This design was run with a modified .lib file in place of the original IHP SG13G2 PDK's. Gate delays, capacitances and power were changed (see the excerpt below), so these are not the results of the original IHP SG13G2. The PDK's .lef, .gds and wire RC files are unchanged.

`config.mk`:
```
export PLATFORM = ihp-sg13g2
export DESIGN_NAME = mult_div_unit_flat
export DESIGN_NICKNAME = d
export VERILOG_FILES = /design/src/rtl/mult_div_if.sv /design/src/rtl/mult_div_unit.sv /design/src/flat_wrapper.sv
export SDC_FILE = /design/constraint.sdc
export NUM_CORES = 1
export LEC_CHECK = 0
export ABC_AREA = 1
export BUFFER_PORTS_ARGS = -buffer_cell sg13g2_buf_2
export CAP_MARGIN = 0
export CORE_AREA = 24 24 335 338
export CTS_BUF_LIST = sg13g2_buf_16
export DETAILED_ROUTE_END_ITERATION = 12
export DIE_AREA = 0 0 359 362
export GPL_ROUTABILITY_DRIVEN = 0
export GPL_TIMING_DRIVEN = 0
export LIB_FILES = /design/modified/sg13g2_stdcell_typ_1p20V_25C.lib
export PLACE_DENSITY = 0.61
export SYNTH_ARGS = -nofsm -noshare
export SYNTH_HDL_FRONTEND = slang
export SYNTH_SLANG_ARGS = --single-unit
```
`constraint.sdc`:
```
create_clock -name Clock -period 15.5 [get_ports Clock]
set_clock_uncertainty 0.2 [all_clocks]
set_input_delay 1.55 -clock Clock [delete_from_list [all_inputs] [get_ports Clock]]
set_output_delay 1.55 -clock Clock [all_outputs]
set_load 0.01 [all_outputs]
```
`src/rtl/mult_div_if.sv`:
```
// mult_div_if
// Request/result bundle between the MIPS control/datapath and the iterative
// multiply/divide unit.
//   Start, Op, A, B, HiLoIn : request side, driven by the master
//   Busy, Done, WriteEnable,
//   WriteData, DivByZero    : result side, driven by the unit (slave)
// WriteData/WriteEnable are shaped to feed the HiLo register directly.
interface mult_div_if #(
  parameter int WIDTH = 32
);
  logic                 Start;
  logic [2:0]           Op;
  logic [WIDTH-1:0]     A;
  logic [WIDTH-1:0]     B;
  logic [2*WIDTH-1:0]   HiLoIn;
  logic                 Busy;
  logic                 Done;
  logic                 WriteEnable;
  logic [2*WIDTH-1:0]   WriteData;
  logic                 DivByZero;

  modport master (
    output Start, Op, A, B, HiLoIn,
    input  Busy, Done, WriteEnable, WriteData, DivByZero
  );

  modport slave (
    input  Start, Op, A, B, HiLoIn,
    output Busy, Done, WriteEnable, WriteData, DivByZero
  );
endinterface

```
`src/rtl/mult_div_unit.sv`:
```
// mult_div_unit
// Iterative WIDTH-bit multiply/divide unit producing the 64-bit {Hi, Lo}
// write for the HiLo register. One operation per Start pulse; each
// operation spends WIDTH iteration cycles plus one fix-up cycle in RUN, then
// one DONE cycle in which WriteEnable/Done/WriteData are presented.
// Ports:
//   Clock      : system clock, rising edge
//   Reset      : asynchronous, active-high; returns to IDLE, clears outputs
//   bus.slave  : Start/Op/A/B/HiLoIn in, Busy/Done/WriteEnable/WriteData/
//                DivByZero out
// Op: 000 MULT, 001 MULTU, 010 DIV, 011 DIVU,
//     100 MADD, 101 MADDU, 110 MSUB, 111 MSUBU (Op[0]=1 -> unsigned)
module mult_div_unit #(
  parameter int WIDTH = 32
) (
  input  logic       Clock,
  input  logic       Reset,
  mult_div_if.slave  bus
);

  localparam int CNT_W = $clog2(WIDTH) + 1;

  // Op[2:1] selects the operation group; Op[0] only selects signedness.
  localparam logic [1:0] GRP_MUL  = 2'b00;
  localparam logic [1:0] GRP_DIV  = 2'b01;
  localparam logic [1:0] GRP_MADD = 2'b10;
  localparam logic [1:0] GRP_MSUB = 2'b11;

  typedef enum logic [1:0] {
    S_IDLE = 2'b00,
    S_RUN  = 2'b01,
    S_DONE = 2'b10
  } state_t;

  // Conditional two's-complement negation, operand width.
  function automatic logic [WIDTH-1:0] neg_w(input logic [WIDTH-1:0] v,
                                             input logic en);
    return en ? (~v + 1'b1) : v;
  endfunction

  // Conditional two's-complement negation, result width.
  function automatic logic [2*WIDTH-1:0] neg_2w(input logic [2*WIDTH-1:0] v,
                                                input logic en);
    return en ? (~v + 1'b1) : v;
  endfunction

  // One radix-2 shift-add step. Multiplier sits in the low half and is
  // consumed from bit 0; partial product accumulates in the high half with
  // its carry shifted back in.
  function automatic logic [2*WIDTH-1:0] mul_step(input logic [2*WIDTH-1:0] acc,
                                                  input logic [WIDTH-1:0] m);
    logic [WIDTH:0] sum;
    sum = {1'b0, acc[2*WIDTH-1:WIDTH]} + {1'b0, (acc[0] ? m : {WIDTH{1'b0}})};
    return {sum, acc[WIDTH-1:1]};
  endfunction

  // One restoring division step. High half is the partial remainder, low
  // half shifts the dividend out of the top while quotient bits enter at
  // the bottom. The remainder stays below the divisor, so the shifted
  // partial fits in WIDTH+1 bits.
  function automatic logic [2*WIDTH-1:0] div_step(input logic [2*WIDTH-1:0] acc,
                                                  input logic [WIDTH-1:0] d);
    logic [WIDTH:0]   part;
    logic [WIDTH:0]   diff;
    logic [WIDTH-1:0] rem;
    logic             qb;
    part = {acc[2*WIDTH-1:WIDTH], acc[WIDTH-1]};
    diff = part - {1'b0, d};
    qb   = (part >= {1'b0, d});
    rem  = qb ? diff[WIDTH-1:0] : part[WIDTH-1:0];
    return {rem, acc[WIDTH-2:0], qb};
  endfunction

  state_t               state_q, state_d;
  logic [CNT_W-1:0]     cnt_q, cnt_d;
  logic [1:0]           grp_q, grp_d;
  logic [WIDTH-1:0]     mag_a_q, mag_a_d;
  logic [WIDTH-1:0]     mag_b_q, mag_b_d;
  logic                 neg_res_q, neg_res_d;
  logic                 neg_a_q, neg_a_d;
  logic                 div_zero_q, div_zero_d;
  logic [2*WIDTH-1:0]   acc_q, acc_d;
  logic [2*WIDTH-1:0]   hilo_q, hilo_d;
  logic [2*WIDTH-1:0]   wdata_q, wdata_d;

  // Request decode, used only at acceptance.
  logic                 in_signed;
  logic                 in_div;
  logic                 in_neg_a;
  logic                 in_neg_b;
  logic [WIDTH-1:0]     in_mag_a;
  logic [WIDTH-1:0]     in_mag_b;

  assign in_signed = ~bus.Op[0];
  assign in_div    = (bus.Op[2:1] == GRP_DIV);
  assign in_neg_a  = in_signed & bus.A[WIDTH-1];
  assign in_neg_b  = in_signed & bus.B[WIDTH-1];
  assign in_mag_a  = neg_w(bus.A, in_neg_a);
  assign in_mag_b  = neg_w(bus.B, in_neg_b);

  // Sign fix-up and result mapping, registered on the RUN -> DONE edge.
  logic [2*WIDTH-1:0]   prod_fix;
  logic [2*WIDTH-1:0]   div_res;
  logic [2*WIDTH-1:0]   result;

  assign prod_fix = neg_2w(acc_q, neg_res_q);

  // Divide by zero reports {A, all-ones}; A is rebuilt from its magnitude.
  assign div_res = div_zero_q
                 ? {neg_w(mag_a_q, neg_a_q), {WIDTH{1'b1}}}
                 : {neg_w(acc_q[2*WIDTH-1:WIDTH], neg_a_q),
                    neg_w(acc_q[WIDTH-1:0], neg_res_q)};

  always_comb begin
    result = prod_fix;
    case (grp_q)
      GRP_MUL:  result = prod_fix;
      GRP_DIV:  result = div_res;
      GRP_MADD: result = hilo_q + prod_fix;
      GRP_MSUB: result = hilo_q - prod_fix;
      default:  result = prod_fix;
    endcase
  end

  always_comb begin
    state_d    = state_q;
    cnt_d      = cnt_q;
    grp_d      = grp_q;
    mag_a_d    = mag_a_q;
    mag_b_d    = mag_b_q;
    neg_res_d  = neg_res_q;
    neg_a_d    = neg_a_q;
    div_zero_d = div_zero_q;
    acc_d      = acc_q;
    hilo_d     = hilo_q;
    wdata_d    = wdata_q;

    case (state_q)
      S_IDLE: begin
        if (bus.Start) begin
          state_d    = S_RUN;
          cnt_d      = '0;
          grp_d      = bus.Op[2:1];
          mag_a_d    = in_mag_a;
          mag_b_d    = in_mag_b;
          neg_res_d  = in_neg_a ^ in_neg_b;
          neg_a_d    = in_neg_a;
          div_zero_d = in_div && (bus.B == '0);
          hilo_d     = bus.HiLoIn;
          // Divide shifts the dividend out; multiply consumes the multiplier.
          acc_d      = in_div ? {{WIDTH{1'b0}}, in_mag_a}
                              : {{WIDTH{1'b0}}, in_mag_b};
        end
      end

      S_RUN: begin
        // WIDTH iterations, then one more RUN cycle commits the fixed-up result.
        if (cnt_q == CNT_W'(WIDTH)) begin
          state_d = S_DONE;
          wdata_d = result;
        end else begin
          acc_d = (grp_q == GRP_DIV) ? div_step(acc_q, mag_b_q)
                                     : mul_step(acc_q, mag_a_q);
          cnt_d = cnt_q + 1'b1;
        end
      end

      S_DONE: begin
        state_d = S_IDLE;
      end

      default: begin
        state_d = S_IDLE;
      end
    endcase
  end

  always_ff @(posedge Clock or posedge Reset) begin
    if (Reset) begin
      state_q    <= S_IDLE;
      cnt_q      <= '0;
      grp_q      <= '0;
      mag_a_q    <= '0;
      mag_b_q    <= '0;
      neg_res_q  <= 1'b0;
      neg_a_q    <= 1'b0;
      div_zero_q <= 1'b0;
      acc_q      <= '0;
      hilo_q     <= '0;
      wdata_q    <= '0;
    end else begin
      state_q    <= state_d;
      cnt_q      <= cnt_d;
      grp_q      <= grp_d;
      mag_a_q    <= mag_a_d;
      mag_b_q    <= mag_b_d;
      neg_res_q  <= neg_res_d;
      neg_a_q    <= neg_a_d;
      div_zero_q <= div_zero_d;
      acc_q      <= acc_d;
      hilo_q     <= hilo_d;
      wdata_q    <= wdata_d;
    end
  end

  // Status outputs are decodes of the state register, so they are glitch-free
  // for the whole DONE cycle and drop immediately on Reset.
  assign bus.Busy        = (state_q != S_IDLE);
  assign bus.Done        = (state_q == S_DONE);
  assign bus.WriteEnable = (state_q == S_DONE);
  assign bus.DivByZero   = (state_q == S_DONE) & div_zero_q;
  assign bus.WriteData   = wdata_q;

endmodule

```
`src/flat_wrapper.sv`:
```
// flat-port wrapper written by rule: the top's interface ports become plain ports
module mult_div_unit_flat 
#(
  parameter int WIDTH = 32
)
  (Clock, Reset, bus_Start, bus_Op, bus_A, bus_B, bus_HiLoIn, bus_Busy, bus_Done, bus_WriteEnable, bus_WriteData, bus_DivByZero);
  mult_div_if #(.WIDTH(WIDTH)) bus_i ();
  input  logic Clock;
  input  logic Reset;
  input wire logic [$bits(bus_i.Start)-1:0] bus_Start;
  input wire logic [$bits(bus_i.Op)-1:0] bus_Op;
  input wire logic [$bits(bus_i.A)-1:0] bus_A;
  input wire logic [$bits(bus_i.B)-1:0] bus_B;
  input wire logic [$bits(bus_i.HiLoIn)-1:0] bus_HiLoIn;
  output wire logic [$bits(bus_i.Busy)-1:0] bus_Busy;
  output wire logic [$bits(bus_i.Done)-1:0] bus_Done;
  output wire logic [$bits(bus_i.WriteEnable)-1:0] bus_WriteEnable;
  output wire logic [$bits(bus_i.WriteData)-1:0] bus_WriteData;
  output wire logic [$bits(bus_i.DivByZero)-1:0] bus_DivByZero;
  assign bus_i.Start = bus_Start;
  assign bus_i.Op = bus_Op;
  assign bus_i.A = bus_A;
  assign bus_i.B = bus_B;
  assign bus_i.HiLoIn = bus_HiLoIn;
  assign bus_Busy = bus_i.Busy;
  assign bus_Done = bus_i.Done;
  assign bus_WriteEnable = bus_i.WriteEnable;
  assign bus_WriteData = bus_i.WriteData;
  assign bus_DivByZero = bus_i.DivByZero;
  mult_div_unit #(.WIDTH(WIDTH)) u_core (.Clock(Clock), .Reset(Reset), .bus(bus_i));
endmodule
```
`ihp-sg13g2_excerpts/config.mk`:
```
# From ihp-sg13g2/config.mk (excerpt)
# A value set with ?= is a default, which the design's own settings replace.
export DONT_USE_CELLS += \
sg13g2_lgcp_1 \
sg13g2_sighold \
sg13g2_slgcp_1 \
sg13g2_dfrbp_2
export IO_PLACER_V ?= Metal2
export IO_PLACER_H ?= Metal3
export MIN_ROUTING_LAYER    ?= Metal2
export MAX_ROUTING_LAYER    ?= Metal5
```
`ihp-sg13g2_excerpts/tech.lef`:
```
# From ihp-sg13g2/lef/sg13g2_tech.lef (excerpt)
LAYER Metal2
  TYPE ROUTING ;
  DIRECTION VERTICAL ;
  PITCH 0.48 ;
  WIDTH 0.20 ;
END Metal2
LAYER Metal3
  TYPE ROUTING ;
  DIRECTION HORIZONTAL ;
  PITCH 0.42 ;
  WIDTH 0.20 ;
END Metal3
LAYER Metal4
  TYPE ROUTING ;
  DIRECTION VERTICAL ;
  PITCH 0.48 ;
  WIDTH 0.20 ;
END Metal4
LAYER Metal5
  TYPE ROUTING ;
  DIRECTION HORIZONTAL ;
  PITCH 0.42 ;
  WIDTH 0.20 ;
END Metal5
# From ihp-sg13g2/lef/sg13g2_stdcell.lef (excerpt)
SITE CoreSite
  CLASS CORE ;
  SIZE 0.48 BY 3.78 ;
END CoreSite
```
`ihp-sg13g2_excerpts/setRC.tcl`:
```
# From ihp-sg13g2/setRC.tcl (excerpt)
# kohm/um and pF/um, for estimates until the routed wires are extracted.
set_layer_rc -layer Metal2 -resistance 2.53519E-03 -capacitance 1.69121E-04
set_layer_rc -layer Metal3 -resistance 1.54329E-03 -capacitance 1.82832E-04
set_layer_rc -layer Metal4 -resistance 6.31424E-04 -capacitance 1.66454E-04
set_layer_rc -layer Metal5 -resistance 6.84051E-04 -capacitance 8.57431E-05
set_wire_rc -signal -resistance 2.07259E-03 -capacitance 1.73072E-04
set_wire_rc -clock -resistance 2.48603E-03 -capacitance 1.44812E-04
```
`ihp-sg13g2_excerpts/modified/cells.lib`:
```
/* Modified .lib (not the original IHP SG13G2 values) */
/* Excerpt of the modified library that the flow read. Cells: for some kinds of gate, the type with
   the most instances after synthesis of run 1. It also covers part of the worst setup path after
   synthesis of run 1. Delay tables are given for some arcs of that path, cut to the rows and
   columns near its slews and loads. Further tables are examples, with their first few index points
   only. Everything else is left out. */
/* /design/modified/sg13g2_stdcell_typ_1p20V_25C.lib (modified) */
library (sg13g2_stdcell_typ_1p20V_25C) {
  delay_model : table_lookup;
  capacitive_load_unit (1,pf);
  leakage_power_unit : "1pW";
  time_unit : "1ns";
  voltage_unit : "1V";
  nom_voltage : 1.2;
  power_lut_template (POWER_7x7ds1) {
    variable_1 : input_transition_time;
    variable_2 : total_output_net_capacitance;
  }
  lu_table_template (TIMING_DELAY_7x7ds1) {
    variable_1 : input_net_transition;
    variable_2 : total_output_net_capacitance;
  }
  power_lut_template (passive_POWER_7x1ds1) {
    variable_1 : input_transition_time;
  }
  cell (sg13g2_a21oi_1) {
    area : 9.072;
    cell_leakage_power : 185.453;
    pin (Y) {
      direction : "output";
      function : "!((A1*A2)+B1)";
      timing () {
        related_pin : "A1";
        timing_sense : negative_unate;
        timing_type : combinational;
        cell_rise (TIMING_DELAY_7x7ds1) {
          index_1 ("0.0186, 0.0966");
          index_2 ("0.001, 0.0234");
          values ( \
            "0.0483175, 0.184064", \
            "0.0748272, 0.217497" \
          );
        }
      }
    }
    pin (A1) {
      direction : "input";
      capacitance : 0.00352629;
    }
    pin (A2) {
      direction : "input";
      capacitance : 0.0035679;
    }
    pin (B1) {
      direction : "input";
      capacitance : 0.0033676;
    }
  }
  cell (sg13g2_and2_1) {
    area : 9.072;
    cell_leakage_power : 221.552;
    pin (X) {
      direction : "output";
      function : "(A*B)";
      timing () {
        related_pin : "A";
        timing_sense : positive_unate;
        timing_type : combinational;
        cell_rise (TIMING_DELAY_7x7ds1) {
          index_1 ("0.0186, 0.0966");
          index_2 ("0.001, 0.0234, 0.039");
          values ( \
            "0.0609937, 0.124275, 0.164482", \
            "0.0906082, 0.154785, 0.194922" \
          );
        }
      }
    }
    pin (A) {
      direction : "input";
      capacitance : 0.00289852;
    }
    pin (B) {
      direction : "input";
      capacitance : 0.00289118;
    }
  }
  cell (sg13g2_buf_1) {
    area : 7.2576;
    cell_leakage_power : 118.039;
    pin (X) {
      direction : "output";
      function : "A";
    }
    pin (A) {
      direction : "input";
      capacitance : 0.0026029;
    }
  }
  cell (sg13g2_buf_8) {
    area : 23.5872;
    pin (X) {
      direction : "output";
      function : "A";
      timing () {
        related_pin : "A";
        timing_sense : positive_unate;
        timing_type : combinational;
        cell_fall (TIMING_DELAY_7x7ds1) {
          index_1 ("0.0186, 0.0966");
          index_2 ("0.001, 0.1872, 0.312");
          values ( \
            "0.0460198, 0.0938663, 0.11994", \
            "0.0731445, 0.121874, 0.147992" \
          );
        }
      }
    }
    pin (A) {
      direction : "input";
      capacitance : 0.00985065;
    }
  }
  cell (sg13g2_dfrbpq_1) {
    area : 48.9888;
    cell_leakage_power : 770.879;
    pin (Q) {
      direction : "output";
      function : "IQ";
      timing () {
        related_pin : "CLK";
        timing_sense : non_unate;
        timing_type : rising_edge;
        cell_fall (TIMING_DELAY_7x7ds1) {
          index_1 ("0.0186, 0.0966");
          index_2 ("0.001, 0.0234");
          values ( \
            "0.115714, 0.156838", \
            "0.143921, 0.18514" \
          );
        }
      }
    }
    pin (CLK) {
      direction : "input";
      capacitance : 0.00318513;
      internal_power () {
        rise_power (passive_POWER_7x1ds1) {
          index_1 ("0.0186, 0.0966");
          values ( \
            "0.0215413, 0.020788" \
          );
        }
      }
    }
    pin (D) {
      direction : "input";
      capacitance : 0.00163256;
    }
    pin (RESET_B) {
      direction : "input";
      capacitance : 0.00584966;
    }
    ff (IQ,IQN) {
      clear : "RESET_B'";
      clocked_on : "CLK";
      next_state : "D";
    }
  }
  cell (sg13g2_inv_1) {
    area : 5.4432;
    cell_leakage_power : 80.0141;
    pin (Y) {
      direction : "output";
      function : "!(A)";
      timing () {
        related_pin : "A";
        timing_sense : negative_unate;
        timing_type : combinational;
        cell_rise (TIMING_DELAY_7x7ds1) {
          index_1 ("0.0186, 0.0966, 0.174");
          index_2 ("0.001, 0.0234, 0.039");
          values ( \
            "0.0226212, 0.0933866, 0.140951", \
            "0.0438167, 0.140117, 0.189576", \
            "0.0544052, 0.177133, 0.232361" \
          );
        }
      }
    }
    pin (A) {
      direction : "input";
      capacitance : 0.00346961;
    }
  }
  cell (sg13g2_mux2_1) {
    area : 18.144;
    cell_leakage_power : 246.339;
    pin (X) {
      direction : "output";
      function : "(!S*A0)+(S*A1)";
      timing () {
        related_pin : "A0";
        timing_sense : positive_unate;
        timing_type : combinational;
        cell_rise (TIMING_DELAY_7x7ds1) {
          index_1 ("0.0186, 0.0966");
          index_2 ("0.001, 0.0234");
          values ( \
            "0.0637652, 0.120764", \
            "0.0924288, 0.149696" \
          );
        }
      }
    }
    pin (A0) {
      direction : "input";
      capacitance : 0.00330885;
    }
    pin (A1) {
      direction : "input";
      capacitance : 0.00343269;
    }
    pin (S) {
      direction : "input";
      capacitance : 0.00600987;
    }
  }
  cell (sg13g2_nand2_1) {
    area : 7.2576;
    cell_leakage_power : 129.993;
    pin (Y) {
      direction : "output";
      function : "!(A*B)";
    }
    pin (A) {
      direction : "input";
      capacitance : 0.00349198;
    }
    pin (B) {
      direction : "input";
      capacitance : 0.00360353;
    }
  }
  cell (sg13g2_nand2_2) {
    area : 10.8864;
    pin (Y) {
      direction : "output";
      function : "!(A*B)";
      timing () {
        related_pin : "A";
        timing_sense : negative_unate;
        timing_type : combinational;
        cell_fall (TIMING_DELAY_7x7ds1) {
          index_1 ("0.0186, 0.0966, 0.174");
          index_2 ("0.001, 0.0468, 0.078");
          values ( \
            "0.0322004, 0.149045, 0.226183", \
            "0.0564505, 0.197067, 0.275142", \
            "0.0701329, 0.238778, 0.321642" \
          );
        }
      }
    }
    pin (A) {
      direction : "input";
      capacitance : 0.00676586;
    }
    pin (B) {
      direction : "input";
      capacitance : 0.00691289;
    }
  }
  cell (sg13g2_nor2_1) {
    area : 7.2576;
    cell_leakage_power : 111.947;
    pin (Y) {
      direction : "output";
      function : "!(A+B)";
      internal_power () {
        related_pin : "B";
        rise_power (POWER_7x7ds1) {
          index_1 ("0.0186, 0.0966, 0.174");
          index_2 ("0.001, 0.0234");
          values ( \
            "0.00227585, 0.00270153", \
            "0.00219086, 0.00244346", \
            "0.00234786, 0.00242092" \
          );
        }
      }
    }
    pin (A) {
      direction : "input";
      capacitance : 0.00328393;
    }
    pin (B) {
      direction : "input";
      capacitance : 0.00315258;
    }
  }
  cell (sg13g2_nor3_2) {
    area : 16.3296;
    pin (Y) {
      direction : "output";
      function : "!(A+B+C)";
      timing () {
        related_pin : "B";
        timing_sense : negative_unate;
        timing_type : combinational;
        cell_rise (TIMING_DELAY_7x7ds1) {
          index_1 ("0.0186, 0.0966");
          index_2 ("0.001, 0.0468");
          values ( \
            "0.0504641, 0.210128", \
            "0.06961, 0.232821" \
          );
        }
      }
    }
    pin (A) {
      direction : "input";
      capacitance : 0.00622047;
    }
    pin (B) {
      direction : "input";
      capacitance : 0.00621194;
    }
    pin (C) {
      direction : "input";
      capacitance : 0.0060176;
    }
  }
  cell (sg13g2_o21ai_1) {
    area : 9.072;
    cell_leakage_power : 182.362;
    pin (Y) {
      direction : "output";
      function : "!((A1+A2)*B1)";
      timing () {
        related_pin : "A1";
        timing_sense : negative_unate;
        timing_type : combinational;
        cell_rise (TIMING_DELAY_7x7ds1) {
          index_1 ("0.0186, 0.0966");
          index_2 ("0.001, 0.0234");
          values ( \
            "0.0568153, 0.190083", \
            "0.0810461, 0.217627" \
          );
        }
      }
      internal_power () {
        related_pin : "B1";
        rise_power (POWER_7x7ds1) {
          index_1 ("0.0186, 0.0966, 0.174");
          index_2 ("0.001, 0.0234, 0.039");
          values ( \
            "0.00186423, 0.00242956, 0.00242117", \
            "0.00169541, 0.00216974, 0.00221264", \
            "0.00185863, 0.00201051, 0.0021606" \
          );
        }
      }
    }
    pin (A1) {
      direction : "input";
      capacitance : 0.00357384;
    }
    pin (A2) {
      direction : "input";
      capacitance : 0.00354104;
    }
    pin (B1) {
      direction : "input";
      capacitance : 0.00340221;
    }
  }
  cell (sg13g2_or2_1) {
    area : 9.072;
    cell_leakage_power : 213.705;
    pin (X) {
      direction : "output";
      function : "(A+B)";
      timing () {
        related_pin : "A";
        timing_sense : positive_unate;
        timing_type : combinational;
        cell_rise (TIMING_DELAY_7x7ds1) {
          index_1 ("0.0186, 0.0966");
          index_2 ("0.001, 0.0234");
          values ( \
            "0.0417114, 0.0905323", \
            "0.0692125, 0.118421" \
          );
        }
      }
    }
    pin (A) {
      direction : "input";
      capacitance : 0.00288844;
    }
    pin (B) {
      direction : "input";
      capacitance : 0.00268763;
    }
  }
  cell (sg13g2_xnor2_1) {
    area : 14.5152;
    cell_leakage_power : 385.639;
    pin (Y) {
      direction : "output";
      function : "!(A^B)";
      timing () {
        related_pin : "A";
        timing_sense : non_unate;
        timing_type : combinational;
        cell_rise (TIMING_DELAY_7x7ds1) {
          index_1 ("0.0186, 0.0966, 0.174");
          index_2 ("0.001, 0.0234");
          values ( \
            "0.0592917, 0.203192", \
            "0.0893122, 0.238255", \
            "0.107961, 0.26854" \
          );
        }
      }
    }
    pin (A) {
      direction : "input";
      capacitance : 0.00832025;
    }
    pin (B) {
      direction : "input";
      capacitance : 0.0075307;
    }
  }
}
```
The following results are with the modified .lib, not the original.
# Word level (Yosys, flattened, before mapping)
# Cells that the tools add are included.
# totals
regBits	269
in_bits	134
# op_classes
add_sub_neg	11
n_lt_le_gt_ge	1
n_eq_ne	10
muxes	21
bitwise_logic	11
n_reduce_logical	10
# ops
operator	count
$mux W64	5
$mux W32	8
$pmux W64 S4	1
$add A32 B1 Y32 const B	5
$not A32 Y32	5
$pmux W64 S2	1
$add A64 B1 Y64 const B	1
$add A64 B64 Y64	1
$not A64 Y64	1
$sub A64 B64 Y64	1
$add A32 B32 Y33	1
$ge A33 B32 Y1	1
$logic_not A32 Y1	1
$sub A32 B32 Y32	1
$mux W6	2
$pmux W6 S2	1
$add A6 B1 Y6 const B	1
$eq A2 B1 Y1 const B	3
$eq A2 B2 Y1 const B	3
$eq A6 B6 Y1 const B	1
$reduce_and A2 Y1	3
$logic_not A2 Y1	2
$mux W2	2
$ne A2 B2 Y1 const B	2
other kinds (8)	11

# Logic depth before layout (Yosys ltp)
# Gate-level depths: netlist of run 1.
# depth
word_depth	6
depth_mapped	65
mapped_depth_nobuf	64

# Least setup slack after synthesis of run 1
# OpenSTA, ideal clock, no wires.
# synth_path
path_kind	register to register
start	reg u_core.acc_q[1]
end	reg u_core.wdata_q[62] (netlist: u_core.bus.WriteData[62])
t_arrival_ns	4.044
required_ns	15.213
slack_ns	11.169
stages_incl_launch_ff	51
period_less_slack_ns	4.331
path_cell_list	dfrbpq_1 > buf_8 > nor3_2 > nand2_2 > nor4_2 > nor2b_2 > nand2_2 > nor3_2 > nand2_2 > nor3_2 > nand2_2 > nor3_2 > nand2_2 > nor3_2 > inv_4 > nor3_2 > nand2_2 > nor4_2 > [... 15 more ...] > a22oi_1 > nor2b_1 > nor2_2 > inv_4 > nor2_1 > a21oi_1 > nor2b_2 > nor2b_2 > nor2b_2 > nor2b_2 > nor2b_2 > nor2b_2 > nor2b_2 > nor2b_2 > nor3_1 > nor3_2 > nor2b_2 > nor2b_2
# synth_between
elab_chain_len	5
word_cells_on_any_way	6
classes_between	add/sub: 3; mux: 2; bitwise: 1
# synth_lines
item	line	source
from (decl)	mult_div_unit.sv:82	logic [2*WIDTH-1:0] acc_q, acc_d;
from (signal assigned)	mult_div_unit.sv:188	acc_q <= '0;
from (signal assigned)	mult_div_unit.sv:200	acc_q <= acc_d;
$not A64 Y64	mult_div_unit.sv:44	return en ? (~v + 1'b1) : v;
$add A64 B1 Y64	mult_div_unit.sv:44	
$mux W64 (*)	mult_div_unit.sv:44	
$sub A64 B64 Y64 / $add A64 B64 Y64 (equally long branches)	mult_div_unit.sv:120, mult_div_unit.sv:119	
$pmux W64 S4 (*)	mult_div_unit.sv:116	case (grp_q)
to (signal assigned)	mult_div_unit.sv:202	wdata_q <= wdata_d;
to (decl)	mult_div_unit.sv:84	logic [2*WIDTH-1:0] wdata_q, wdata_d;
# Every way passes the cells marked *; elsewhere a longest branch is shown, timed or not.
# A chain may end at the register's enable or synchronous reset.

# Worst setup path after layout of run 1
# Ends and elaborated chain as after synthesis.

# Use of the excerpt's cells after synthesis of run 1
# synth_cell_usage
cell	count	area_um2
nor2_1	795	5769.8
inv_1	496	2699.8
o21ai_1	404	3665.1
a21oi_1	342	3102.6
dfrbpq_1	269	13178.0
nand2_1	218	1582.2
buf_1	217	1574.9
xnor2_1	123	1785.4
nor3_2	25	408.2
or2_1	20	181.4
nand2_2	15	163.3
mux2_1	14	254.0
and2_1	8	72.6
buf_8	3	70.8
types not in the excerpt (22)	847	8671.4
total	3796	43179.5

# Cell delays on the worst setup path before layout of run 1
# OpenSTA, ideal clock, no wires.
# synth_path_start
path_kind	register to register
launch_clk_at_ns	0.0000
# synth_path_arcs
cell	arc	edges	input_transition_ns	fanout	load_cap_pF	arc_delay_ns	out_arrival_ns
dfrbpq_1	CLK->Q	rise->fall	0.0000	1	0.0097	0.1249	0.1249
buf_8	A->X	fall->fall	0.0296	6	0.0229	0.0555	0.1804
nor3_2	B->Y	fall->rise	0.0179	4	0.0166	0.1046	0.2850
nand2_2	A->Y	rise->fall	0.1081	3	0.0119	0.0929	0.3780
nor4_2	D->Y	fall->rise	0.0717	5	0.0159	0.1321	0.5101
nor2b_2	B_N->Y	rise->rise	0.1528	5	0.0198	0.1488	0.6589
nand2_2	A->Y	rise->fall	0.0782	3	0.0123	0.0841	0.7430
nor3_2	C->Y	fall->rise	0.0674	5	0.0198	0.1149	0.8579
nand2_2	A->Y	rise->fall	0.1266	4	0.0159	0.1109	0.9688
nor3_2	C->Y	fall->rise	0.0875	4	0.0169	0.1096	1.0784
nand2_2	A->Y	rise->fall	0.1151	3	0.0119	0.0947	1.1731
nor3_2	C->Y	fall->rise	0.0729	5	0.0198	0.1164	1.2894
[... 27 more ...]	n/a	n/a	n/a	n/a	n/a	n/a	n/a
nor2b_2	B_N->Y	rise->rise	0.0562	4	0.0173	0.1131	3.5762
nor2b_2	A->Y	rise->fall	0.0695	1	0.0060	0.0317	3.6078
nor2b_2	A->Y	fall->rise	0.0212	4	0.0168	0.0612	3.6690
nor2b_2	A->Y	rise->fall	0.0680	1	0.0060	0.0313	3.7003
nor2b_2	A->Y	fall->rise	0.0212	3	0.0125	0.0513	3.7516
nor2b_2	A->Y	rise->fall	0.0548	1	0.0060	0.0284	3.7800
nor2b_2	A->Y	fall->rise	0.0213	3	0.0125	0.0513	3.8314
nor2b_2	A->Y	rise->fall	0.0548	2	0.0061	0.0286	3.8600
nor3_1	C->Y	fall->rise	0.0214	1	0.0062	0.0801	3.9400
nor3_2	B->Y	rise->fall	0.0916	1	0.0060	0.0460	3.9861
nor2b_2	A->Y	fall->rise	0.0279	1	0.0063	0.0383	4.0244
nor2b_2	A->Y	rise->fall	0.0361	1	0.0016	0.0197	4.0441
# synth_capture
t_arrival_ns	4.0441
required_ns	15.2127
slack_ns	11.1686

The following results are with the modified .lib, not the original.
==> impl_metrics.json, run 1 <==
{
  "max_slew.worst_pin.slew_ns": 0.441,
  "syn_nets": 3930,
  "wl_metal3_microns": 72000,
  "vias": 27200,
  "place_ws_ns": 10.10,
  "wl_metal2_microns": 59700,
  "holdBufCountCts": 0,
  "final-hold-violation-count": 0,
  "cts_resized": 0,
  "setup_slack_ns": 9.99,
  "ys_ff_latch": 269,
  "initial_core_util_pct": 44.9,
  "cts_tree": "built",
  "status": "completed",
  "yosys-top-cells-count": "795 x nor2_1, 496 x inv_1, 404 x o21ai_1, 342 x a21oi_1, 326 x nor3_1",
  "area_growth_pct": 13.0,
  "wl_metal4_microns": 8510,
  "rsz0062_at_grt": "false",
  "wirelength_microns": 141000,
  "maxSlewHeadroom_pct": 82.4,
  "setup_viol": 0,
  "wl_per_cell_microns": 33.1,
  "post_synth_inst_count": 3796,
  "layout_min_cycle_time_ns": 5.51,
  "nets": 4390,
  "die_area_sq_um": 130000,
  "cp_max_fo": 8,
  "cp-start-kind": "flop",
  "synth.largest_area_cell": "dfrbpq_1",
  "synth_most_common_cell": "nor2_1",
  "core_sq_um": 96300,
  "antenna_found_initial": 0,
  "cts_setup_buffers": 0,
  "tns_ns": 0,
  "synth_ff_type": "dfrbpq_1",
  "fillers": 6072,
  "slowest_delay_ns": 0.23,
  "gr-total-overflow": 0,
  "syn_area_per_cell_sq_um": 11.4,
  "timing.hold.ws_ns": 0.0302,
  "synthTopCellsByArea": "dfrbpq_1 31%, nor2_1 13%, o21ai_1 8.5%",
  "critPathKind": "flop to flop",
  "p_per_area_nw_per_um2": 160,
  "dpl_cell_area_sq_um": 46600,
  "pin_count": 202,
  "vdd.ir_drop.worst_mv": 4.07,
  "slowest_stage": "nor3_2",
  "p_total_mw": 7.80,
  "critPathRequiredTime_ns": 15.42,
  "syn_area_sq_um": 43200,
  "worstPathArrival_ns": 5.43,
  "clock_latency_ns": 0.21,
  "antenna_cells": 0,
  "die_h_microns": 362,
  "grt.total_usage_pct": 13.8,
  "slew_viol_final": 0,
  "final_cell_count_no_fill": 4261,
  "drive_gt1_share_pct": 9.39,
  "cpMostUsedCell": "nor2b_2",
  "drc": 0,
  "root_buffer": "buf_16",
  "taps": 0,
  "dp_cells": 4211,
  "netlist.area_leader.share_pct": 30.5,
  "grt_pass1_vias": 26600,
  "drtIter0Drc": 1859,
  "fp.dieW_microns": 359,
  "grt_max_degree": 9,
  "stdcell_area_sq_um": 48800,
  "ys_seq_area_share_pct": 30.5,
  "row_count": 82,
  "cts_buffer_depth": 3,
  "grt_pass1_wl_microns": 201000,
  "timing.final.crit_share_pct": 35.5,
  "ant_nets": 0,
  "path_clk_slew_ns": 0.02,
  "io_buffers": 198,
  "clock.fmax_mhz": 182,
  "fin_util_pct": 50.7,
  "cts_max_level": 3,
  "hpwlAfterDp_microns": 120000,
  "worst_setup_path_end_kind": "flop",
  "first_pass_iters": 5,
  "routed_via_density": 6.37,
  "hp-class": "flop to flop",
  "power_leakage_nw": 6080,
  "clock-sinks": 269,
  "cap_violations": 0,
  "synth_cell_types": 36,
  "drv_fanout": 0,
  "cts_buffers": 43,
  "ys_warn_count": 1
}
-- logic make-up after synthesis --
family / count (synthesis) / synth area share [%]
simple gates: 1743 / 33.6
compound gates: 855 / 18.9
buf+inv: 741 / 10.6
flops: 269 / 30.5
xor+xnor: 174 / 5.85
mux: 14 / 0.588
-- metal layers --
layer,GRT usage (%),part of all wire (%)
Metal2,28.9,42
Metal3,25.9,51
Metal4,0.495,6.0
Metal5,0.195,0.57
-- critical path: cells and delay by family (launching register included) --
| family | cells | cell delay (ns) |
|---|---|---|
| buffers and inverters | 9 | 0.59 |
| DFF | 1 | 0.13 |
| and+or+nand+nor | 39 | 4.10 |
| xor gates and xnor gates | 1 | 0.15 |
| AOI/OAI and AO/OA | 2 | 0.23 |
-- placed cells by master (no fill, tap or decap), types with 8 or more instances in the layout --
| cell | synthesis | layout |
|---|---|---|
| xor2_1 | 51 | 51 |
| xnor2_1 | 123 | 123 |
| nand3_1 | 9 | 9 |
| and2_1 | 8 | 8 |
| a21oi_1 | 342 | 342 |
| nor3_1 | 326 | 326 |
| nor3_2 | 25 | 25 |
| buf_2 | 6 | 204 |
| nand2_1 | 218 | 218 |
| inv_1 | 496 | 496 |
| mux2_1 | 14 | 14 |
| o21ai_1 | 404 | 404 |
| nand2_2 | 15 | 15 |
| or2_1 | 20 | 20 |
| nor4_1 | 21 | 21 |
| a21o_1 | 28 | 28 |
| buf_16 | 0 | 49 |
| nor2b_1 | 196 | 196 |
| a221oi_1 | 42 | 42 |
| buf_1 | 217 | 434 |
| a22oi_1 | 37 | 37 |
| inv_2 | 14 | 15 |
| nor2_2 | 43 | 43 |
| nor2_1 | 795 | 795 |
| nand2b_1 | 21 | 21 |
| nor2b_2 | 35 | 35 |
| dfrbpq_1 | 269 | 269 |
-- state kept, by name, indices dropped and copies added (netlist names) --
name and flops:
u_core.neg_a_q 1, u_core.state_q 2, u_core.hilo_q 64, u_core.neg_res_q 1, u_core.bus.WriteData 64, u_core.acc_q 64, u_core.grp_q 2, u_core.mag_b_q 32
u_core.mag_a_q 32, u_core.div_zero_q 1, u_core.cnt_q 6
-- area by class of cell --
type	count	area, sq um	share of cell area (%)
clock inverters	1	7.26	0.0149
multi-input cells	2786	25400	52.1
flip-flops and latches	269	13200	27.0
clock buffers	49	2220	4.56
inverters	513	2840	5.82
plain buffers	228	1730	3.54
repair buffers	415	3370	6.91
-- path summary, 6_finish.rpt --
path	cells past startpoint	from	slack [ns]	to
worst max register to register	51	u_core.acc_q[1]	9.99	u_core.bus.WriteData[62]
worst max-delay path	51	u_core.acc_q[1]	9.99	u_core.bus.WriteData[62]
max in group asynchronous	6	Reset	12.79	u_core.acc_q[12]
worst min-delay path	2	u_core.bus.WriteData[40]	0.03	u_core.bus.WriteData[40]
worst min register to register	2	u_core.bus.WriteData[40]	0.03	u_core.bus.WriteData[40]
min in group asynchronous	3	Reset	1.69	u_core.mag_b_q[11]
-- where the power goes --
| group | internal (mW) | switching (mW) |
|---|---|---|
| Clock | 0.873 | 0.267 |
| Sequential | 2.75 | 0.123 |
| Combinational | 1.57 | 2.22 |
(Power assumes the default switching activity.)
==> run 2, diff against run 1 <==
PLACE_DENSITY = 0.63   (was 0.61)
clock period = 4.45 ns   (was 15.5 ns; I/O delays follow)
The following results are with the modified .lib, not the original.
==> impl_metrics.json, run 2 (synthesis results as in run 1) <==
{
  "status": "completed",
  "wirelength_microns": 142000,
  "cp_max_fo": 8,
  "max_slew.worst_pin.slew_ns": 0.388,
  "drc": 0,
  "nets": 4519,
  "clock.fmax_mhz": 235,
  "core_sq_um": 96300,
  "mostFrequentLayoutCell": "nor2_1",
  "antenna_cells": 0,
  "vdd.ir_drop.worst_mv": 10.8,
  "first_pass_iters": 7,
  "vias": 27500,
  "row_count": 82,
  "worst_setup_path_end_kind": "flop",
  "cp_num_cells": 53,
  "slowest_stage": "dfrbpq_2",
  "wl_metal4_microns": 9750,
  "pin_count": 202,
  "wl_per_cell_microns": 32.4,
  "setup_viol": 0,
  "cts_tree": "built",
  "die_h_microns": 362,
  "path_delay_family": "simple AND/OR/NAND/NOR gates",
  "area_growth_pct": 17.3,
  "cts_buffer_depth": 3,
  "hold_end": "u_core.bus.WriteData[40]",
  "timing.final.crit_share_pct": 95.7,
  "grt_pass1_wl_microns": 201000,
  "critPathRequiredTime_ns": 4.37,
  "slew_viol_final": 0,
  "r2r_start": "u_core.acc_q[2]",
  "clock_latency_ns": 0.21,
  "drtIter0Drc": 1866,
  "final-hold-violation-count": 0,
  "die_area_sq_um": 130000,
  "place_ws_ns": -0.926,
  "wl_metal3_microns": 71900,
  "cts_buffers": 43,
  "routed_via_density": 6.27,
  "hp-start": "u_core.bus.WriteData[40]",
  "grt_max_degree": 9,
  "fillers": 6056,
  "layout_min_cycle_time_ns": 4.26,
  "ant_nets": 0,
  "p_per_area_nw_per_um2": 558,
  "cap_violations": 0,
  "p_total_mw": 28.3,
  "antenna_found_initial": 2,
  "setup_slack_ns": 0.191,
  "wl_metal2_microns": 59900,
  "cts_max_level": 3,
  "path_clk_slew_ns": 0.02,
  "hpwlAfterDp_microns": 118000,
  "final_cell_mix": "767 x nor2_1, 533 x buf_1, 483 x inv_1",
  "slowest_delay_ns": 0.14,
  "clock-sinks": 269,
  "critPathKind": "flop to flop",
  "maxSlewHeadroom_pct": 84.5,
  "critPathBufInv": 11,
  "taps": 0,
  "grt.total_usage_pct": 13.8,
  "io_buffers": 198,
  "drive_gt1_share_pct": 13.4,
  "r2r-end": "u_core.bus.WriteData[59]",
  "fp.dieW_microns": 359,
  "rr_worst_depth": 53,
  "power_leakage_nw": 5840,
  "cp-start-kind": "flop",
  "rsz0062_at_grt": "true",
  "gr-total-overflow": 0,
  "hp-class": "flop to flop",
  "worstPathArrival_ns": 4.18,
  "root_buffer": "buf_16",
  "worstHoldPathCells": 2,
  "grt_pass1_vias": 26700,
  "initial_core_util_pct": 44.9,
  "r2r_slack_ns": 0.19,
  "drv_fanout": 0
}
[run 2: cell type report]
| type | instances | area (sq um) | area share (%) |
|---|---|---|---|
| timing repair buffer | 553 | 4520 | 8.92 |
| multi-input combinational | 2786 | 26200 | 51.7 |
| clock buffer | 49 | 2220 | 4.39 |
| clock inverter | 1 | 7.26 | 0.0143 |
| inverter | 513 | 2870 | 5.67 |
| sequential | 269 | 13200 | 26.0 |
| buffer | 219 | 1650 | 3.26 |
[run 2: tightest hold or removal path: cells and delay by family, from the launching register on]
| kind | cells | cell delay (ns) |
|---|---|---|
| and+or+nand+nor | 2 | 0.07 |
| DFF | 1 | 0.13 |
[run 2: through the flow]
| stage | setup TNS [ns] | cells | instance area [sq um] | utilization (%) | hold slack, ns |
|---|---|---|---|---|---|
| 2_1_floorplan | 0 | 3796 | 43200 | - | 0.0261 |
| 3_3_place_gp | -96.50 | 3994 | 45000 | 46.7 | 0.0221 |
| 3_5_place_dp | -19.90 | 4212 | 46600 | 48.4 | 0.0250 |
| 4_1_cts | 0 | 4307 | 49300 | 51.2 | 0.0301 |
| 5_1_grt | -0.974 | 4390 | 50600 | 52.6 | 0.0428 |
| 6_report | 0 | 4390 | 50600 | 52.6 | 0.0276 |
[run 2: timing repair]
action | in CTS | in global routing
cloned | 0 | 0
resized for setup | 46 | 139
hold buffers | 0 | 0
pin swaps | 18 | 53
setup buffers | 47 | 90
endpoints found under the setup margin | 58 | 54
[run 2: how the worst max path moves through the flow]
stage,from,slack [ns],endpoint
2_1_floorplan,u_core.acc_q[1],0.12,u_core.bus.WriteData[62]
4_1_cts,u_core.acc_q[1],0.003,u_core.bus.WriteData[62]
3_5_place_dp,u_core.acc_q[1],-0.93,u_core.bus.WriteData[55]
5_1_grt,u_core.acc_q[2],-0.13,u_core.bus.WriteData[59]
6_report,u_core.acc_q[2],0.19,u_core.bus.WriteData[59]
3_3_place_gp,u_core.acc_q[1],-0.69,u_core.bus.WriteData[55]
[run 2: report_power, final]
part | switching (mW) | internal (mW) | total [mW]
combinational | 8.04 | 6.18 | 14.2
sequential | 0.486 | 9.58 | 10.1
clock | 0.927 | 3.04 | 3.97
total | 9.45 | 18.8 | 28.3
[run 2: routing by layer]
metal   GRT usage, %  vias to the layer above  share of wire [%]
Metal1             -                    13600                  -
Metal2          28.8                    12800                 42
Metal3          25.8                     1093                 51
Metal4         0.610                       32                6.9
Metal5         0.134                        -               0.41
==> run 3, diff against run 2 <==
CORE_AREA = 24 24 306 309   (was 24 24 335 338)
DIE_AREA = 0 0 330 333   (was 0 0 359 362)
PLACE_DENSITY = 0.84   (was 0.63)
The following results are with the modified .lib, not the original.
==> impl_metrics.json, run 3 (synthesis results as in run 1) <==
{
  "status": "finished with violations",
  "violations": "max-fanout violations",
  "cts_buffers": 43,
  "core_sq_um": 78800,
  "critPathRequiredTime_ns": 4.35,
  "io_buffers": 198,
  "wl_per_cell_microns": 31.7,
  "clock_latency_ns": 0.20,
  "cap_violations": 0,
  "cpMostUsedCell": "nor2b_2",
  "layout_min_cycle_time_ns": 4.41,
  "clock-sinks": 269,
  "dpl_cell_area_sq_um": 46500,
  "slowest_stage": "dfrbpq_2",
  "die_h_microns": 333,
  "slew_viol_final": 0,
  "initial_core_util_pct": 54.8,
  "hp-class": "flop to flop",
  "die_area_sq_um": 110000,
  "cp-start-kind": "flop",
  "drc": 0,
  "vias": 29600,
  "cts_tree": "built",
  "final_cell_mix": "748 x nor2_1, 570 x buf_1, 481 x inv_1",
  "routed_via_density": 6.69,
  "cts_max_level": 3,
  "mostFrequentLayoutCell": "nor2_1",
  "holdBufCountCts": 0,
  "taps": 0,
  "ant_nets": 0,
  "p_per_area_nw_per_um2": 566,
  "critPathKind": "flop to flop",
  "multiInputGateArea_sq_um": 26200,
  "row_count": 74,
  "clock.fmax_mhz": 227,
  "timing.final.crit_share_pct": 99.1,
  "path_delay_family": "simple AND/OR/NAND/NOR gates",
  "pin_count": 202,
  "grt_pass1_wl_microns": 198000,
  "final-hold-violation-count": 0,
  "antenna_found_initial": 0,
  "setup_viol": 0,
  "drtIter0Drc": 2838,
  "maxSlewHeadroom_pct": 85.5,
  "path_clk_slew_ns": 0.02,
  "worstPathArrival_ns": 4.31,
  "regArea_sq_um": 13200,
  "slowest_delay_ns": 0.14,
  "grt_pass1_vias": 26900,
  "root_buffer": "buf_16",
  "vdd.ir_drop.worst_mv": 16.6,
  "drive_gt1_share_pct": 13.6,
  "area_growth_pct": 17.9,
  "fp.dieW_microns": 330,
  "drv_fanout": 1,
  "hpwlAfterDp_microns": 111000,
  "first_pass_iters": 5,
  "max_slew.worst_pin.slew_ns": 0.364,
  "grt.total_usage_pct": 15.8,
  "grt_max_degree": 9,
  "cp_max_fo": 8,
  "critPathBufInv": 10,
  "timing.hold.ws_ns": 0.0285,
  "power_leakage_nw": 3750,
  "gr-total-overflow": 0,
  "worst_setup_path_end_kind": "flop",
  "cts_buffer_depth": 3,
  "wirelength_microns": 140000,
  "fillers": 4115,
  "nets": 4552,
  "stdcell_area_sq_um": 50900,
  "rsz0062_at_grt": "true"
}
-- run 3: path summary, 6_finish.rpt --
path	from	end	slack, ns	depth (start not counted)
max	u_core.acc_q[2]	u_core.bus.WriteData[58]	0.04	52
min	u_core.bus.WriteData[40]	u_core.bus.WriteData[40]	0.03	2
max reg2reg	u_core.acc_q[2]	u_core.bus.WriteData[58]	0.04	52
min reg2reg	u_core.bus.WriteData[40]	u_core.bus.WriteData[40]	0.03	2
max in group asynchronous	Reset	u_core.acc_q[12]	2.93	6
min in group asynchronous	Reset	u_core.hilo_q[54]	0.49	3
-- run 3: cell type report --
cell class / count / area share, %
inverter: 513 / 5.65
timing repair buffer: 587 / 9.28
antenna: 3 / 0.0321
clock inverter: 1 / 0.0143
multi-input combinational: 2786 / 51.5
clock buffer: 49 / 4.37
buffer: 218 / 3.23
sequential: 269 / 25.9
-- run 3: layer usage --
| layer | up-vias | wire [microns] | GRT usage (%) |
|---|---|---|---|
| Metal2 | 13400 | 56400 | 34.8 |
| Metal5 | - | 1670 | 0.357 |
| Metal4 | 154 | 20200 | 3.19 |
| Metal1 | 13700 | - | - |
| Metal3 | 2339 | 61900 | 25.8 |
-- run 3: through the flow --
stage / TNS [ns] / instances / power [mW] / worst slack [ns] / util [%]
final: 0 / 4426 / 28.8 / 0.0417 / 64.6
after global routing: -1.17 / 4423 / 29.9 / -0.128 / 64.6
after CTS: -0.0329 / 4340 / 27.2 / -0.0243 / 62.9
after detailed placement: -16.80 / 4207 / 22.7 / -0.867 / 59.0
after global placement: -51.64 / 3994 / 22.0 / -0.558 / 57.1
after floorplan: 0 / 3796 / 19.6 / 0.119 / -
-- run 3: what timing repair did --
item / in CTS / in global routing
pin swaps: 20 / 55
setup buffers: 85 / 102
gates resized for setup: 50 / 154
setup endpoints to repair: 48 / 58
-- run 3: where the power goes --
| part | internal, mW | total (mW) | switching [mW] |
|---|---|---|---|
| Clock | 3.04 | 3.95 | 0.911 |
| Sequential | 9.58 | 10.1 | 0.505 |
| Combinational | 6.41 | 14.8 | 8.36 |
| Total | 19.0 | 28.8 | 9.77 |
-- run 3: worst register-to-register path, delay by kind of cell (launching register included) --
kind                      cells  stage delay [ns]
DFF                           1             0.14
buffers and inverters        10             0.61
xor gates and xnor gates      1             0.14
AOI/OAI and AO/OA             3             0.29
and+or+nand+nor              38             2.93
